**src/rtl/fuzzy_pkg.sv**
```systemverilog
// Shared types and constants for the fuzzy-controller back end.
// Rule index i maps to w/g entries row-major: 0 = w00 ... 4 = w11 ... 8 = w22.
package fuzzy_pkg;

    localparam int Q15_MAX       = 32767;
    localparam int PCT_MAX       = 100;
    localparam int N_RULES       = 9;
    localparam int CFG_ADDR_MODE = 9;
    localparam int DIV_STEPS     = 16;

    typedef logic [15:0] q15_t;
    typedef logic [7:0]  pct_t;
    typedef q15_t [N_RULES-1:0] wvec_t;
    typedef pct_t [N_RULES-1:0] gvec_t;

    typedef enum logic [1:0] {
        IDLE,
        CAPT,
        DIV,
        DONE
    } seq_state_t;

    function automatic pct_t sat_pct(input logic [7:0] v);
        return (v > 8'(PCT_MAX)) ? 8'(PCT_MAX) : v;
    endfunction

endpackage

```
**src/rtl/divu_q15.sv**
```systemverilog
// Bit-serial restoring divider: 31-bit dividend / 16-bit divisor, one quotient bit per cycle.
// The quotient output is valid in the cycle that done is high; the caller samples it on that edge.
module divu_q15
    import fuzzy_pkg::*;
(
    input  logic        clk,
    input  logic        rst_n,
    input  logic        start,
    input  logic [30:0] dividend,
    input  logic [15:0] divisor,
    output logic        busy,
    output logic        done,
    output logic [15:0] quotient
);

    logic [15:0] rem_q, rem_d;
    logic [15:0] lq_q, lq_d;
    logic [15:0] dvs_q, dvs_d;
    logic [4:0]  cnt_q, cnt_d;
    logic        busy_q, busy_d;
    logic [16:0] trial;
    logic        qbit;

    always_comb begin
        // NOTE: every signal written here gets a default first; a path that leaves one unassigned infers a latch.
        rem_d  = rem_q;
        lq_d   = lq_q;
        dvs_d  = dvs_q;
        cnt_d  = cnt_q;
        busy_d = busy_q;
        done   = 1'b0;
        // lq holds unconsumed dividend bits on top and shifts quotient bits in at the bottom.
        trial  = {rem_q, lq_q[15]};
        qbit   = (trial >= {1'b0, dvs_q});
        if (start) begin
            rem_d  = {1'b0, dividend[30:16]};
            lq_d   = dividend[15:0];
            dvs_d  = divisor;
            cnt_d  = '0;
            busy_d = 1'b1;
        end else if (busy_q) begin
            rem_d = qbit ? 16'(trial - {1'b0, dvs_q}) : trial[15:0];
            lq_d  = {lq_q[14:0], qbit};
            cnt_d = cnt_q + 5'd1;
            if (cnt_q == 5'(DIV_STEPS - 1)) begin
                busy_d = 1'b0;
                done   = 1'b1;
            end
        end
    end

    // NOTE: sequential state uses non-blocking assignments so every flop samples pre-edge values.
    always_ff @(posedge clk or negedge rst_n) begin
        if (!rst_n) begin
            rem_q  <= '0;
            lq_q   <= '0;
            dvs_q  <= '0;
            cnt_q  <= '0;
            busy_q <= 1'b0;
        end else begin
            rem_q  <= rem_d;
            lq_q   <= lq_d;
            dvs_q  <= dvs_d;
            cnt_q  <= cnt_d;
            busy_q <= busy_d;
        end
    end

    assign busy     = busy_q;
    assign quotient = lq_d;

endmodule

```
**src/rtl/fuzzy_defuzz_seq.sv**
```systemverilog
// Defuzzifier sequencer: accepts a weight vector, drives the external sum stage,
// divides S_wg/S_w into a Q1.15 centroid and returns it over a valid/ready handshake.
module fuzzy_defuzz_seq
    import fuzzy_pkg::*;
(
    input  logic       clk,
    input  logic       rst_n,
    input  logic       cfg_we,
    input  logic [3:0] cfg_addr,
    input  logic [7:0] cfg_wdata,
    output logic       cfg_busy,
    input  logic       in_valid,
    output logic       in_ready,
    input  wvec_t      in_w,
    output logic       agg_mode,
    output wvec_t      agg_w,
    output gvec_t      agg_g,
    input  q15_t       agg_sw,
    input  q15_t       agg_swg,
    output logic       out_valid,
    input  logic       out_ready,
    output q15_t       out_y,
    output logic       out_div0
);

    seq_state_t state_q, state_d;
    wvec_t      agg_w_q, agg_w_d;
    gvec_t      g_q, g_d;
    logic       mode_q, mode_d;
    q15_t       out_y_q, out_y_d;
    logic       div0_q, div0_d;
    logic       out_valid_q, out_valid_d;
    logic       in_ready_q, in_ready_d;
    logic       cfg_busy_q, cfg_busy_d;
    logic       sat_q, sat_d;
    logic       div_start, div_busy, div_done;
    q15_t       div_quot;

    divu_q15 u_div (
        .clk      (clk),
        .rst_n    (rst_n),
        .start    (div_start),
        .dividend ({agg_swg, 15'd0}),
        .divisor  (agg_sw),
        .busy     (div_busy),
        .done     (div_done),
        .quotient (div_quot)
    );

    always_comb begin
        state_d     = state_q;
        agg_w_d     = agg_w_q;
        g_d         = g_q;
        mode_d      = mode_q;
        out_y_d     = out_y_q;
        div0_d      = div0_q;
        out_valid_d = out_valid_q;
        sat_d       = sat_q;
        div_start   = 1'b0;
        case (state_q)
            IDLE: begin
                if (cfg_we) begin
                    for (int i = 0; i < N_RULES; i++) begin
                        if (cfg_addr == 4'(i)) g_d[i] = sat_pct(cfg_wdata);
                    end
                    if (cfg_addr == 4'(CFG_ADDR_MODE)) mode_d = cfg_wdata[0];
                end
                if (in_valid) begin
                    agg_w_d = in_w;
                    state_d = CAPT;
                end
            end
            CAPT: begin
                if (agg_sw == '0) begin
                    out_y_d     = '0;
                    div0_d      = 1'b1;
                    out_valid_d = 1'b1;
                    state_d     = DONE;
                end else begin
                    div_start = 1'b1;
                    // S_wg >= S_w means q >= 32768, which may also exceed the 16-bit quotient.
                    sat_d     = (agg_swg >= agg_sw);
                    state_d   = DIV;
                end
            end
            DIV: begin
                if (div_done) begin
                    out_y_d     = (sat_q || div_quot[15]) ? q15_t'(Q15_MAX) : div_quot;
                    div0_d      = 1'b0;
                    out_valid_d = 1'b1;
                    state_d     = DONE;
                end else if (!div_busy) begin
                    state_d = IDLE;
                end
            end
            DONE: begin
                if (out_ready) begin
                    out_valid_d = 1'b0;
                    state_d     = IDLE;
                end
            end
            default: state_d = IDLE;
        endcase
        in_ready_d = (state_d == IDLE);
        cfg_busy_d = (state_d != IDLE);
    end

    always_ff @(posedge clk or negedge rst_n) begin
        if (!rst_n) begin
            // NOTE: the consequent table is a small flop array, not a RAM, so reset can and does clear it.
            state_q     <= IDLE;
            agg_w_q     <= '0;
            g_q         <= '0;
            mode_q      <= 1'b0;
            out_y_q     <= '0;
            div0_q      <= 1'b0;
            out_valid_q <= 1'b0;
            in_ready_q  <= 1'b1;
            cfg_busy_q  <= 1'b0;
            sat_q       <= 1'b0;
        end else begin
            state_q     <= state_d;
            agg_w_q     <= agg_w_d;
            g_q         <= g_d;
            mode_q      <= mode_d;
            out_y_q     <= out_y_d;
            div0_q      <= div0_d;
            out_valid_q <= out_valid_d;
            in_ready_q  <= in_ready_d;
            cfg_busy_q  <= cfg_busy_d;
            sat_q       <= sat_d;
        end
    end

    assign agg_w     = agg_w_q;
    assign agg_g     = g_q;
    assign agg_mode  = mode_q;
    assign out_y     = out_y_q;
    assign out_div0  = div0_q;
    assign out_valid = out_valid_q;
    assign in_ready  = in_ready_q;
    assign cfg_busy  = cfg_busy_q;

endmodule

```
**config.mk**
```make
export PLATFORM = asap7
export DESIGN_NAME = fuzzy_defuzz_seq
export DESIGN_NICKNAME = d
export VERILOG_FILES = /design/src/rtl/fuzzy_pkg.sv /design/src/rtl/divu_q15.sv /design/src/rtl/fuzzy_defuzz_seq.sv
export SDC_FILE = /design/constraint.sdc
export NUM_CORES = 1
export LEC_CHECK = 0
export BUFFER_PORTS_ARGS = -buffer_cell BUFx2_ASAP7_75t_R
export CELL_PAD_IN_SITES_DETAIL_PLACEMENT = 0
export CELL_PAD_IN_SITES_GLOBAL_PLACEMENT = 1
export CORE_UTILIZATION = 43
export CORNER = BC
export DETAILED_ROUTE_END_ITERATION = 6
export GPL_ROUTABILITY_DRIVEN = 0
export PLACE_DENSITY = 0.9
export SYNTH_ARGS = -nofsm -noshare
export SYNTH_HDL_FRONTEND = slang
export SYNTH_HIERARCHICAL = 1
export SYNTH_MINIMUM_KEEP_SIZE = 0
export SYNTH_SLANG_ARGS = --single-unit
```
**constraint.sdc**
```tcl
# times in ps, capacitances in fF
create_clock -name clk -period 325 [get_ports clk]
set_input_delay 32.5 -clock clk [delete_from_list [all_inputs] [get_ports clk]]
set_output_delay 32.5 -clock clk [all_outputs]
set_load 5 [all_outputs]
```
After elaboration in Yosys (flattened, before gate mapping). Index checks and enable logic that the tools add are counted. W data, S select, Z words.

$add $sub $neg: 2. Magnitude comparators: 3. Equality and inequality tests: 16. Muxes and demuxes: 32. Bitwise operators: 1. Reductions and logical operators: 23.

Operator list (count): $mux W16 (8); $reduce_and A3 Y1 (11); $pmux W16 S2 (1); $ge A17 B16 Y1 (1); $eq A4 B3 Y1 const B (4); $ge A16 B16 Y1 (1); $logic_not A16 Y1 (1); $sub A16 B16 Y16 (1); $mux W1 (13); $mux W5 (2); $eq A4 B2 Y1 const B (2); $eq A4 B4 Y1 const B (2); $gt A8 B7 Y1 const B (1); $mux W2 (4); $mux W8 (1); $pmux W2 S4 (1); $ne A2 B2 Y1 const B (3); $reduce_bool A2 Y1 (3); $add A5 B1 Y5 const B (1); $eq A5 B4 Y1 const B (1); $eq A2 B2 Y1 const B (2); $eq A4 B1 Y1 const B (1); $logic_not A2 Y1 (2); $logic_not A4 Y1 (1); 8 further kinds (9).

Flip-flop bits (word level): 294. Input port bits: 193. Output and inout port bits: 237. Word-level logic and storage cells: 108.

Logic depth before layout (Yosys ltp). Gate-level depths: netlist of the first run.

Word-level depth: 8. Gate-level depth with buffers: 13. Mapped depth without buffers: 11.

Modules after synthesis. The synthesis of the first run kept the hierarchy.

By module, submodules not included: fuzzy_defuzz_seq (instances 1, cells an instance 1081, area an instance 154.023 um^2, seq. area each 87.188 um^2); divu_q15 (instances 1, cells an instance 406, area an instance 56.877 um^2, seq. area each 20.470 um^2).

Worst setup path before layout of the first run. No wires, ideal clock.

Path type: flip-flop to flip-flop. Start point: register state_q[0]. End point: register out_y_q[10] (netlist: out_y[10]). Library setup time: 5.3 ps. Data arrival time: 294.6 ps. Required time: 319.7 ps. Setup slack: 25.1 ps. Stages on the path, launching flop included: 14. Buffers on the path: 3. Clock period less this slack: 299.9 ps. Path through: DFFASRHQNx1 INVx1 AND2x2 NAND2x1 INVx1 BUFx6f INVx1 BUFx2 OA211x2 AO21x1 OR2x2 BUFx2 OA211x2 AO21x2.

Longest elaborated chain between the ends: 7. Elaborated cells on any way between the ends: 13. Those cells by class: eq/ne (4); mux (6); reduce/logical (3).

RTL lines: start, declared (line fuzzy_defuzz_seq.sv:26) `seq_state_t state_q, state_d;`; start signal, assigned (line fuzzy_defuzz_seq.sv:122) `state_q <= state_d;`; $eq A2 B1 Y1 (line fuzzy_defuzz_seq.sv:60) `case (state_q)`; $mux W1 (line fuzzy_defuzz_seq.sv:60); via div_start (line fuzzy_defuzz_seq.sv:36) `logic div_start, div_busy, div_done;`; $mux W16 (line divu_q15.sv:35) `if (start) begin`; via div_quot[15] (line fuzzy_defuzz_seq.sv:37) `q15_t div_quot;`; $logic_or A1 B1 Y1 (line fuzzy_defuzz_seq.sv:88) `out_y_d = (sat_q || div_quot[15]) ? q15_t'(Q15_MAX) : div_quot;`; $mux W16 (line fuzzy_defuzz_seq.sv:88); $mux W16 (line fuzzy_defuzz_seq.sv:87) `if (div_done) begin`; $pmux W16 S2 (line fuzzy_defuzz_seq.sv:60); end signal, assigned (line fuzzy_defuzz_seq.sv:126) `out_y_q <= out_y_d;`; end, declared (line fuzzy_defuzz_seq.sv:30) `q15_t out_y_q, out_y_d;`.

The timed path passes the listed nets, and every way through them passes these cells. The select of a mux whose other input is x is not followed. A chain may end at the register's enable or synchronous reset.

Worst setup path in the final report of the first run.
Start point: register state_q[0]. End point: register out_y_q[9] (netlist: out_y[9]).

Elaborated cells on any way between the ends: 13. Those cells by class: eq/ne (4); mux (6); reduce/logical (3).

RTL lines (line): $eq A2 B1 Y1 (fuzzy_defuzz_seq.sv:60); $mux W1 (fuzzy_defuzz_seq.sv:60); via div_start (fuzzy_defuzz_seq.sv:36); $mux W16 (divu_q15.sv:35); via div_quot[9] (fuzzy_defuzz_seq.sv:37); $mux W16 (fuzzy_defuzz_seq.sv:88); $mux W16 (fuzzy_defuzz_seq.sv:87); $pmux W16 S2 (fuzzy_defuzz_seq.sv:60).

The timed path passes the listed nets, and every way through them passes these cells. The select of a mux whose other input is x is not followed.

==> summary.md, run 1 <==
| Metric | Value |
|---|---|
| Clock latency on the worst-skew pair | `71 ps` |
| Most frequent cell after synthesis | `INVx1` |
| RSZ-0062 raised after global routing | `false` |
| Mean post-synth cell area | `0.142 um2` |
| Layout Nets | `2,684` |
| CP Data Arrival Time | `371 ps` |
| Antenna diodes | `0` |
| Final setup vio count | `0` |
| Die footprint | `583 um2` |
| Filler cells | `2,230` |
| Worst Setup Path Type | `reg -> reg` |
| Number of max-cap violations | `0` |
| CP max stage delay | `57 ps` |
| Die Span Y | `24.1 um` |
| Startpoint types | `flop` |
| Slowest-stage cell, CP | `DFFASRHQNx1` |
| Yosys warns | `33` |
| Largest net degree at the start of global routing | `81` |
| CP Cell Sequence | `INVx1, AND2x2, NAND2x1, INVx1, BUFx6f, INVx1, BUFx6f, OA211x2, AO21x1, OA211x2, AO21x2` |
| Setup TNS | `0 ps` |
| DRT M2 WL | `1.95 mm` |
| Flip-flop and latch area | `108 um2` |
| Synth Instances | `1,487` |
| Most used cell, CP | `INVx1` |
| Cts hold-fix bufs | `294` |
| Status | `finished with violations` |
| Final Hold Viols | `1` |
| Core box area | `483 um2` |
| Area of the multi-input gates | `83.1 um2` |
| Pins Over Slew Limit | `0` |
| Port bufs | `419` |
| CTS buffer count | `17` |
| Worst-margin pin slew | `160 ps` |
| Minimum clock period | `309 ps` |
| GRT Total Usage | `0.113` |
| Pre-CTS setup slack | `32.3 ps` |
| First-pass GRT wire length | `8.62 mm` |
| FF-to-FF End | `out_y[9]$_DFFE_PN0P_` |
| Crit-path max FO | `49` |
| Fraction of layout cells with a size suffix above 1 | `0.476` |
| Post_cts resized | `0` |
| Row cnt | `81` |
| Post-synth top area cell | `DFFASRHQNx1` |
| Critical path endpoint category | `flop` |
| Failing checks | `hold timing` |
| Synth Cell Area | `211 um2` |
| Final Worst Setup Slack | `16.1 ps` |
| Power, Total | `8370 uW` |
| Synth top area share | `0.510` |
| WP data required | `387 ps` |
| Hold WS | `-1.95 ps` |
| Post-synth cell types | `53` |
| Async S/R FF share, synth | `1.00` |
| DP Wirelength | `3.97 mm` |
| M3 wire length | `2.73 mm` |
| CP Launch Point | `state_q[0]$_DFF_PN0_` |
| Die W | `24.1 um` |
| Hold Path Class | `in -> reg` |
| Top post-synthesis cells by count | `INVx1, DFFASRHQNx1, AO21x1, AND2x2, NAND2x1` |
| CP endpoint | `out_y[9]$_DFFE_PN0P_` |
| Worst-case vdd ir drop | `15.8 mV` |
| Vias in the first global route | `16.2k` |
| Drt via density | `6.60` |
| R2R Path Start | `state_q[0]$_DFF_PN0_` |
| Final WL | `5.66 mm` |
| Area grow syn2layout | `35.1%` |
| CTS tree | `done` |
| Initial Utilization | `0.437` |
| First drt pass iteration count | `4` |
| H-tree levels | `1` |
| DR vias | `17.6k` |
| Initial DRC Count | `339` |
| Sequential area share after synthesis | `0.510` |
| ANT nets after route | `0` |
| Clock Root Buffer | `BUFx8` |
| Yosys reg bits | `284` |
| DRC Markers | `0` |
| Prevailing post-synth register cell | `DFFASRHQNx1` |
| DR WL M4 | `726 um` |
| Clk pin slew, worst setup/hold paths | `25 ps` |
| Leak Pwr | `0.145 uW` |
| Post-CTS Setup Bufs | `0` |
| Max Fclk | `3240 MHz` |
| Overflow after GRT | `0` |
| Relative slew slack | `0.500` |
| CTS sink count | `284` |
| Final Cycle Share | `0.950` |
| FF-to-FF setup slack | `16 ps` |
| Post-route core utilization | `0.590` |
| Clock Tree Buf Depth | `3` |
| PwrDens | `29,400 nW/um2` |
| Top post-synthesis cells by area | `DFFASRHQNx1, AO21x1, AND2x2` |
| Io pins | `430` |
| WL per Instance | `2.13 um` |
| Setup Skew | `10.6 ps` |
| Reg2Reg Depth | `11` |
per-stage QoR:
step / instance area (um2) / instances
CTS: 284 / 2644
detailed placement: 255 / 2320
floorplan: 224 / 1793
global placement: 255 / 2320
global route: 285 / 2663
finish: 285 / 2663
report_power, final:
part | internal (uW) | total [uW] | switching (uW)
sequential | 2200 | 2560 | 360
clock | 508 | 1010 | 497
combinational | 2200 | 4800 | 2600
flip-flops by register name (all words and copies together) (netlist names):
name / cells
agg_w: 144
agg_g: 63
u_div/dvs_q: 16
u_div/lq_q: 16
u_div/rem_q: 16
out_y: 15
u_div/cnt_q: 5
state_q: 2
agg_mode: 1
cfg_busy: 1
in_ready: 1
out_div0: 1
out_valid: 1
sat_q: 1
u_div/busy: 1
kinds of logic after synthesis:
kind of cell / synth area share
compound gates: 0.199
buf+inv: 0.0949
simple gates: 0.159
flops: 0.510
xor+xnor: 0.0306
fa+ha+maj: 0.00470
other cells: 0.000622
placed cells by master (no fill, tap or decap), types with 4 or more instances in the layout:
cell           n
NOR2x1        11
AND2x2       184
TIEHIx1      284
OR3x2         10
BUFx16f       14
BUFx8          5
OA21x2        85
MAJx2          6
OR2x2         11
AOI211x1       5
BUFx6f         7
AO22x1        11
AO21x2        10
AND3x1        21
TIELOx1       25
BUFx2        731
AO21x1       197
BUFx3         19
AO221x1        8
NAND2x1       98
OR5x1          4
XNOR2x2       19
OAI21x1       11
INVx1        294
INVx5          5
XNOR2x1       14
OR3x1         13
DFFASRHQNx1  284
OR4x1          7
XOR2x2         6
AO221x2        7
OA211x2       44
AO32x1         7
metal layers:
layer,GRT usage,up-vias,part of all wire
M7,0.000574,-,0.00053
M6,0,2,0
M5,0.0298,2,0.044
M4,0.0304,245,0.13
M3,0.231,1475,0.48
M2,0.263,9474,0.34
M1,-,6382,-
final cells by class:
class,count,share of cell area
clock buffers,20,0.0196
clock inverters,10,0.00430
flip-flops and latches,284,0.378
tie cells,309,0.0474
repair buffers,758,0.197
multi-input cells,823,0.292
well taps,162,0.0166
inverters,297,0.0458
worst min-delay path by stage:
stage / from / slack, ps / cells after the start / endpoint
after detailed placement: agg_w[77]$_DFFE_PN0P_ / 48 / 2 / agg_w[77]$_DFFE_PN0P_
after global routing: agg_swg[10] / -0.1 / 3 / u_div/rem_q[9]$_DFFE_PN0P_
final: agg_swg[0] / -2 / 4 / u_div/lq_q[15]$_DFF_PN0_
after floorplan: rst_n / 7 / 0 / in_ready$_DFF_PN1_
after CTS: in_w[28] / 0.01 / 4 / agg_w[28]$_DFFE_PN0P_
after global placement: agg_w[75]$_DFFE_PN0P_ / 48 / 2 / agg_w[75]$_DFFE_PN0P_
critical path: cells and delay by family, from the launching register on:
kind | cells | cell delay (ps)
DFF | 1 | 57
AOI/OAI and AO/OA | 4 | 99
and+or+nand+nor | 2 | 34
buffers and inverters | 5 | 99
Power figures use the tool's default switching activity.
==> run 2: changes to the inputs <==
--- a/config.mk
+++ b/config.mk
@@ -10,6 +10,7 @@
 export CELL_PAD_IN_SITES_GLOBAL_PLACEMENT = 1
 export CORE_UTILIZATION = 43
 export CORNER = BC
+export CTS_CLUSTER_SIZE = 12
 export DETAILED_ROUTE_END_ITERATION = 6
 export GPL_ROUTABILITY_DRIVEN = 0
 export PLACE_DENSITY = 0.9
==> constraint.sdc (replaced) <==
# times in ps, capacitances in fF
create_clock -name clk -period 320 [get_ports clk]
set_input_delay 32 -clock clk [delete_from_list [all_inputs] [get_ports clk]]
set_output_delay 32 -clock clk [all_outputs]
set_load 5 [all_outputs]
==> run 2 against run 1 <==
  * The flow now finishes without violations
  * Worst hold slack better by 6.0 ps
  * Die area is the same
  * Clock skew down 3.4 ps
  * Utilization is 1.4 points higher
  * Global-route usage increased by 0.48 points
  * Sequential share of layout area decreased by 0.90 points
  * Routed wire length increased by 3.1%
  * Non-clock buffer count rose by 68
  * Worst setup slack better by 16 ps
  * First-iteration DRC count shrank 1.2%
  * Clock power is 25% higher
  * Critical path type unchanged
  * Largest power group unchanged
==> summary.md, run 2 (synthesized netlist as in run 1, its figures left out) <==
| Metric | Value |
|---|---|
| Top delay family on crit path | `buffers and inverters (unchanged)` |
| R2R Path Start | `state_q[0]$_DFF_PN0_ (unchanged)` |
| CP Launch Point | `state_q[0]$_DFF_PN0_ (unchanged)` |
| WL per Instance | `2.14 um (was 2.13 um)` |
| Cell Area, Placed | `256 um2 (was 255 um2)` |
| Overflow after GRT | `0 (unchanged)` |
| CTS buffer count | `27 (was 17)` |
| Antenna diodes | `0 (unchanged)` |
| DR vias | `18.0k (was 17.6k)` |
| Hold Path Class | `in -> reg (unchanged)` |
| Io pins | `430 (unchanged)` |
| Dpl cells | `2,327 (was 2,320)` |
| Max Fclk | `3470 MHz (was 3240 MHz)` |
| First drt pass iteration count | `4 (unchanged)` |
| Design area | `292 um2 (was 285 um2)` |
| Minimum clock period | `288 ps (was 309 ps)` |
| DRT M2 WL | `1.97 mm (was 1.95 mm)` |
| Clock Root Buffer | `BUFx8 (unchanged)` |
| Power, Total | `8850 uW (was 8370 uW)` |
| Final setup vio count | `0 (unchanged)` |
| Die W | `24.1 um (unchanged)` |
| M3 wire length | `2.89 mm (was 2.73 mm)` |
| DRC Markers | `0 (unchanged)` |
| Final Hold Viols | `0 (was 1)` |
| Non-Filler Instances | `2,730 (was 2,663)` |
| FF-to-FF End | `u_div/rem_q[5]$_DFFE_PN0P_ (was out_y[9]$_DFFE_PN0P_)` |
| Buf/Inv on CP | `5 (unchanged)` |
| Hold path cells | `4 (unchanged)` |
| Largest net degree at the start of global routing | `50 (was 81)` |
| Reg2Reg Depth | `9 (was 11)` |
| Most frequent cells in the layout | `BUFx2, INVx1, DFFASRHQNx1, TIEHIx1, AO21x1 (unchanged)` |
| Clock Tree Buf Depth | `3 (unchanged)` |
| Slowest-stage cell, CP | `DFFASRHQNx1 (unchanged)` |
| FF-to-FF setup slack | `32 ps (was 16 ps)` |
| Number of max-cap violations | `0 (unchanged)` |
| RSZ-0062 raised after global routing | `false (unchanged)` |
| Clock latency on the worst-skew pair | `73 ps (was 71 ps)` |
| Pins Over Slew Limit | `0 (unchanged)` |
| Worst-case vdd ir drop | `17.7 mV (was 15.8 mV)` |
| Vias in the first global route | `16.7k (was 16.2k)` |
| Leak Pwr | `0.151 uW (was 0.145 uW)` |
| CP Data Arrival Time | `343 ps (was 371 ps)` |
| Cts hold-fix bufs | `374 (was 294)` |
| CP max stage delay | `53 ps (was 57 ps)` |
| Hold path start | `agg_sw[11] (was agg_swg[0])` |
| Max FFs per register | `144 (unchanged)` |
| Layout Nets | `2,762 (was 2,684)` |
| Crit-path max FO | `18 (was 49)` |
| Worst Setup Path Type | `reg -> reg (unchanged)` |
| Final Cycle Share | `0.901 (was 0.950)` |
| Hold WS | `4.02 ps (was -1.95 ps)` |
| Initial Utilization | `0.437 (unchanged)` |
| Setup TNS | `0 ps (unchanged)` |
| CTS tree | `done (unchanged)` |
| Final WL | `5.84 mm (was 5.66 mm)` |
| Post_cts resized | `0 (unchanged)` |
| DR WL M4 | `742 um (was 726 um)` |
| GRT Total Usage | `0.118 (was 0.113)` |
| Core box area | `483 um2 (unchanged)` |
| ANT nets after route | `0 (unchanged)` |
| Clk pin slew, worst setup/hold paths | `10 ps (was 25 ps)` |
| Hold Crit Endpoint | `u_div/dvs_q[11]$_DFFE_PN0P_ (was u_div/lq_q[15]$_DFF_PN0_)` |
| CP Cell Sequence | `INVx1, AND2x2, NAND2x1, INVx1, BUFx3, NOR2x1, BUFx3, AO221x2, BUFx2 (was INVx1, AND2x2, NAND2x1, INVx1, BUFx6f, INVx1, BUFx6f, OA211x2, AO21x1, OA211x2, AO21x2)` |
| Commonest non-fill, non-tap cell in the layout | `BUFx2 (unchanged)` |
| Post-CTS Setup Bufs | `0 (unchanged)` |
| DP Wirelength | `4.02 mm (was 3.97 mm)` |
| Row cnt | `81 (unchanged)` |
| Status | `finished clean (was finished with violations)` |
| CTS sink count | `284 (unchanged)` |
| Initial DRC Count | `335 (was 339)` |
| Worst-margin pin slew | `141 ps (was 160 ps)` |
| Port bufs | `419 (unchanged)` |
| H-tree levels | `1 (unchanged)` |
| Critical path endpoint category | `flop (unchanged)` |
| Fraction of layout cells with a size suffix above 1 | `0.489 (was 0.476)` |
| Drt via density | `6.58 (was 6.60)` |
| Die footprint | `583 um2 (unchanged)` |
| First-pass GRT wire length | `8.96 mm (was 8.62 mm)` |
| PwrDens | `30,300 nW/um2 (was 29,400 nW/um2)` |
| Area grow syn2layout | `38.4% (was 35.1%)` |
| Filler cells | `2,272 (was 2,230)` |
| Die Span Y | `24.1 um (unchanged)` |
| Setup Skew | `7.22 ps (was 10.6 ps)` |
| Relative slew slack | `0.559 (was 0.500)` |
| Crit path depth | `9 (was 11)` |
| Startpoint types | `flop (unchanged)` |
| WP data required | `375 ps (was 387 ps)` |
run 2: per-layer routing:
layer	part of all wire	track usage
M2	0.34	0.266
M3	0.49	0.248
M4	0.13	0.0334
M5	0.041	0.0293
M6	0	0
M7	0	0
run 2: layout make-up:
type,count,area (um2),share of cell area
clock buffer,27,8.22,0.0282
clock inverter,2,0.510,0.00175
inverter,297,13.1,0.0447
multi-input combinational,823,83.1,0.285
sequential,284,108,0.369
tap,162,4.72,0.0162
tie,309,13.5,0.0463
timing repair buffer,826,61.1,0.209
run 2: how the worst max path moves through the flow:
stage	to	slack [ps]
after floorplan	out_y[10]$_DFFE_PN0P_	20
after global placement	out_y[11]$_DFFE_PN0P_	33
after detailed placement	out_y[8]$_DFFE_PN0P_	32
after CTS	u_div/rem_q[5]$_DFFE_PN0P_	35
after global routing	u_div/rem_q[5]$_DFFE_PN0P_	23
final	u_div/rem_q[5]$_DFFE_PN0P_	32
run 2: worst reg2reg max path, delay by kind of cell, from the launching register on:
family	cells	stage delay (ps)
buffers and inverters	5	114
AND/OR/NAND/NOR	3	76
flip-flops	1	53
AO/OA/AOI/OAI	1	26
run 2: where the power goes:
part           internal [uW]  switching (uW)
Sequential              2250             371
Combinational           2290            2670
Clock                    744             520
run 2: per-stage QoR:
stage	setup slack, ps	util
4_1_cts	34.7	0.604
2_1_floorplan	20.1	-
5_1_grt	23.1	0.604
3_5_place_dp	32.1	0.530
3_3_place_gp	33.5	0.530
6_report	31.7	0.604
==> run 3: changes to the inputs <==
==> constraint.sdc (replaced) <==
# times in ps, capacitances in fF
create_clock -name clk -period 310 [get_ports clk]
set_input_delay 31 -clock clk [delete_from_list [all_inputs] [get_ports clk]]
set_output_delay 31 -clock clk [all_outputs]
set_load 5 [all_outputs]
==> run 3 against run 2 <==
  * Design area is 0.14% higher
  * Maximum frequency is 0.97% higher
  * Final cell count is 0.26% higher
  * Via count is 0.91% higher
  * Utilization is 0.084 points higher
  * Total power is 3.4% higher
  * Critical path depth stayed put
  * Non-clock buffer count is 7 higher
  * Critical path type unchanged
  * Critical endpoint is now u_div/rem_q[6]$_DFFE_PN0P_
  * Largest power group unchanged
==> summary.md, run 3 (synthesized netlist as in run 1, its figures left out) <==
| Metric | Value |
|---|---|
| Commonest non-fill, non-tap cell in the layout | `BUFx2 (unchanged)` |
| Clock Tree Buf Depth | `3 (unchanged)` |
| Most frequent cells in the layout | `BUFx2, INVx1, DFFASRHQNx1, TIEHIx1, AO21x1 (unchanged)` |
| Slowest-stage cell, CP | `DFFASRHQNx1 (unchanged)` |
| Critical path endpoint category | `flop (unchanged)` |
| Post-CTS Setup Bufs | `0 (unchanged)` |
| Cts hold-fix bufs | `383 (was 374)` |
| Fraction of layout cells with a size suffix above 1 | `0.491 (was 0.489)` |
| WL per Instance | `2.13 um (was 2.14 um)` |
| Layout Nets | `2,769 (was 2,762)` |
| CP Data Arrival Time | `344 ps (was 343 ps)` |
| GRT Total Usage | `0.118 (about the same)` |
| DRC Markers | `0 (unchanged)` |
| Antenna diodes | `0 (unchanged)` |
| Initial Utilization | `0.437 (unchanged)` |
| Final Cycle Share | `0.921 (was 0.901)` |
| Worst Setup Path Type | `reg -> reg (unchanged)` |
| Clk pin slew, worst setup/hold paths | `12 ps (was 10 ps)` |
| DRT M2 WL | `1.99 mm (was 1.97 mm)` |
| Clock latency on the worst-skew pair | `79 ps (was 73 ps)` |
| Largest net degree at the start of global routing | `66 (was 50)` |
| Cell Area, Placed | `256 um2 (about the same)` |
| DR vias | `18.1k (was 18.0k)` |
| Number of max-cap violations | `0 (unchanged)` |
| CTS tree | `done (unchanged)` |
| Leak Pwr | `0.151 uW (about the same)` |
| Status | `finished clean (unchanged)` |
| H-tree levels | `1 (unchanged)` |
| First drt pass iteration count | `4 (unchanged)` |
| PwrDens | `31,300 nW/um2 (was 30,300 nW/um2)` |
| CTS sink count | `284 (unchanged)` |
| First-pass GRT wire length | `8.97 mm (was 8.96 mm)` |
| Final setup vio count | `0 (unchanged)` |
| Hold Crit Endpoint | `u_div/rem_q[12]$_DFFE_PN0P_ (was u_div/dvs_q[11]$_DFFE_PN0P_)` |
| Relative slew slack | `0.261 (was 0.559)` |
| Worst-case vdd ir drop | `19.6 mV (was 17.7 mV)` |
| RSZ-0062 raised after global routing | `false (unchanged)` |
| Die footprint | `583 um2 (unchanged)` |
| CP max stage delay | `53 ps (about the same)` |
| Final WL | `5.82 mm (was 5.84 mm)` |
| Drt via density | `6.63 (was 6.58)` |
| Top delay family on crit path | `buffers and inverters (unchanged)` |
| WP data required | `369 ps (was 375 ps)` |
| Hold path cells | `4 (unchanged)` |
| Worst-margin pin slew | `236 ps (was 141 ps)` |
| Filler cells | `2,254 (was 2,272)` |
| DR WL M4 | `740 um (was 742 um)` |
| Vias in the first global route | `16.9k (was 16.7k)` |
| Crit-path max FO | `18 (unchanged)` |
| Die Span Y | `24.1 um (unchanged)` |
| Final Hold Viols | `0 (unchanged)` |
| Clock Root Buffer | `BUFx8 (unchanged)` |
| CP Cell Sequence | `INVx1, AND2x2, NAND2x1, INVx1, BUFx3, NOR2x1, BUFx3, AO221x2, BUFx2 (unchanged)` |
| CTS buffer count | `27 (unchanged)` |
| Die W | `24.1 um (unchanged)` |
| Minimum clock period | `286 ps (was 288 ps)` |
| ANT nets after route | `0 (unchanged)` |
| FF-to-FF End | `u_div/rem_q[6]$_DFFE_PN0P_ (was u_div/rem_q[5]$_DFFE_PN0P_)` |
| Post_cts resized | `0 (unchanged)` |
| Port bufs | `419 (unchanged)` |
| FF-to-FF setup slack | `24 ps (was 32 ps)` |
| DP Wirelength | `4.01 mm (was 4.02 mm)` |
| Initial DRC Count | `328 (was 335)` |
| Buf/Inv on CP | `5 (unchanged)` |
| M3 wire length | `2.82 mm (was 2.89 mm)` |
| Max Fclk | `3500 MHz (was 3470 MHz)` |
| R2R Path Start | `state_q[0]$_DFF_PN0_ (unchanged)` |
| Core box area | `483 um2 (unchanged)` |
| Pins Over Slew Limit | `0 (unchanged)` |
| Reg2Reg Depth | `9 (unchanged)` |
| Startpoint types | `flop (unchanged)` |
| Overflow after GRT | `0 (unchanged)` |
| Hold Path Class | `in -> reg (unchanged)` |
| Hold path start | `agg_swg[13] (was agg_sw[11])` |
| Area grow syn2layout | `38.6% (was 38.4%)` |
| Design area | `292 um2 (about the same)` |
| Max FFs per register | `144 (unchanged)` |
| Setup Skew | `12.2 ps (was 7.22 ps)` |
| Row cnt | `81 (unchanged)` |
| Io pins | `430 (unchanged)` |
| Setup TNS | `0 ps (unchanged)` |
| Post-route core utilization | `0.605 (was 0.604)` |
-- run 3: worst max-delay path by stage --
stage / start / endpoint / slack [ps] / cells after the start
after floorplan: state_q[0]$_DFF_PN0_ / out_y[10]$_DFFE_PN0P_ / 10 / 13
after global placement: agg_sw[6] / out_y[10]$_DFFE_PN0P_ / 31 / 12
after detailed placement: agg_sw[6] / out_y[3]$_DFFE_PN0P_ / 28 / 12
after CTS: state_q[0]$_DFF_PN0_ / u_div/rem_q[6]$_DFFE_PN0P_ / 24 / 9
after global routing: state_q[0]$_DFF_PN0_ / u_div/rem_q[6]$_DFFE_PN0P_ / 9 / 9
final: state_q[0]$_DFF_PN0_ / u_div/rem_q[6]$_DFFE_PN0P_ / 24 / 9
-- run 3: report_power, final --
part           switching [uW]  leakage (uW)  internal, uW
logic                    2750         0.109          2390
clock network             534       0.00860           769
registers                 385        0.0332          2320
-- run 3: routing by layer --
metal	vias up	part of all wire	GRT usage
M7	-	0	0
M6	0	0	0
M5	2	0.046	0.0334
M4	263	0.13	0.0347
M3	1490	0.49	0.241
M2	9835	0.34	0.271
M1	6545	-	-
-- run 3: cell type report --
type / instances / area (um2) / area share
Inverter: 297 / 13.1 / 0.0447
Tap cell: 162 / 4.72 / 0.0162
Timing Repair Buffer: 833 / 61.6 / 0.211
Clock buffer: 27 / 8.22 / 0.0281
Sequential cell: 284 / 108 / 0.368
Tie cell: 309 / 13.5 / 0.0462
Multi-Input combinational cell: 823 / 83.1 / 0.284
Clock inverter: 2 / 0.510 / 0.00175
-- run 3: worst register-to-register path: cells and delay by family (launching register included) --
kind | cells | stage delay [ps]
AO/OA/AOI/OAI | 1 | 26
buffers and inverters | 5 | 112
flip-flops | 1 | 53
AND/OR/NAND/NOR | 3 | 79
-- run 3: per-stage QoR --
stage	total power, uW	hold WS (ps)	std cells	setup WS, ps
CTS	9130	0.0473	2736	23.9
detailed placement	7630	47.6	2324	27.5
global route	9420	0.576	2737	9.42
global placement	7590	47.5	2324	30.7
finish	9150	0.288	2737	24.5
floorplan	6620	5.21	1793	10.1
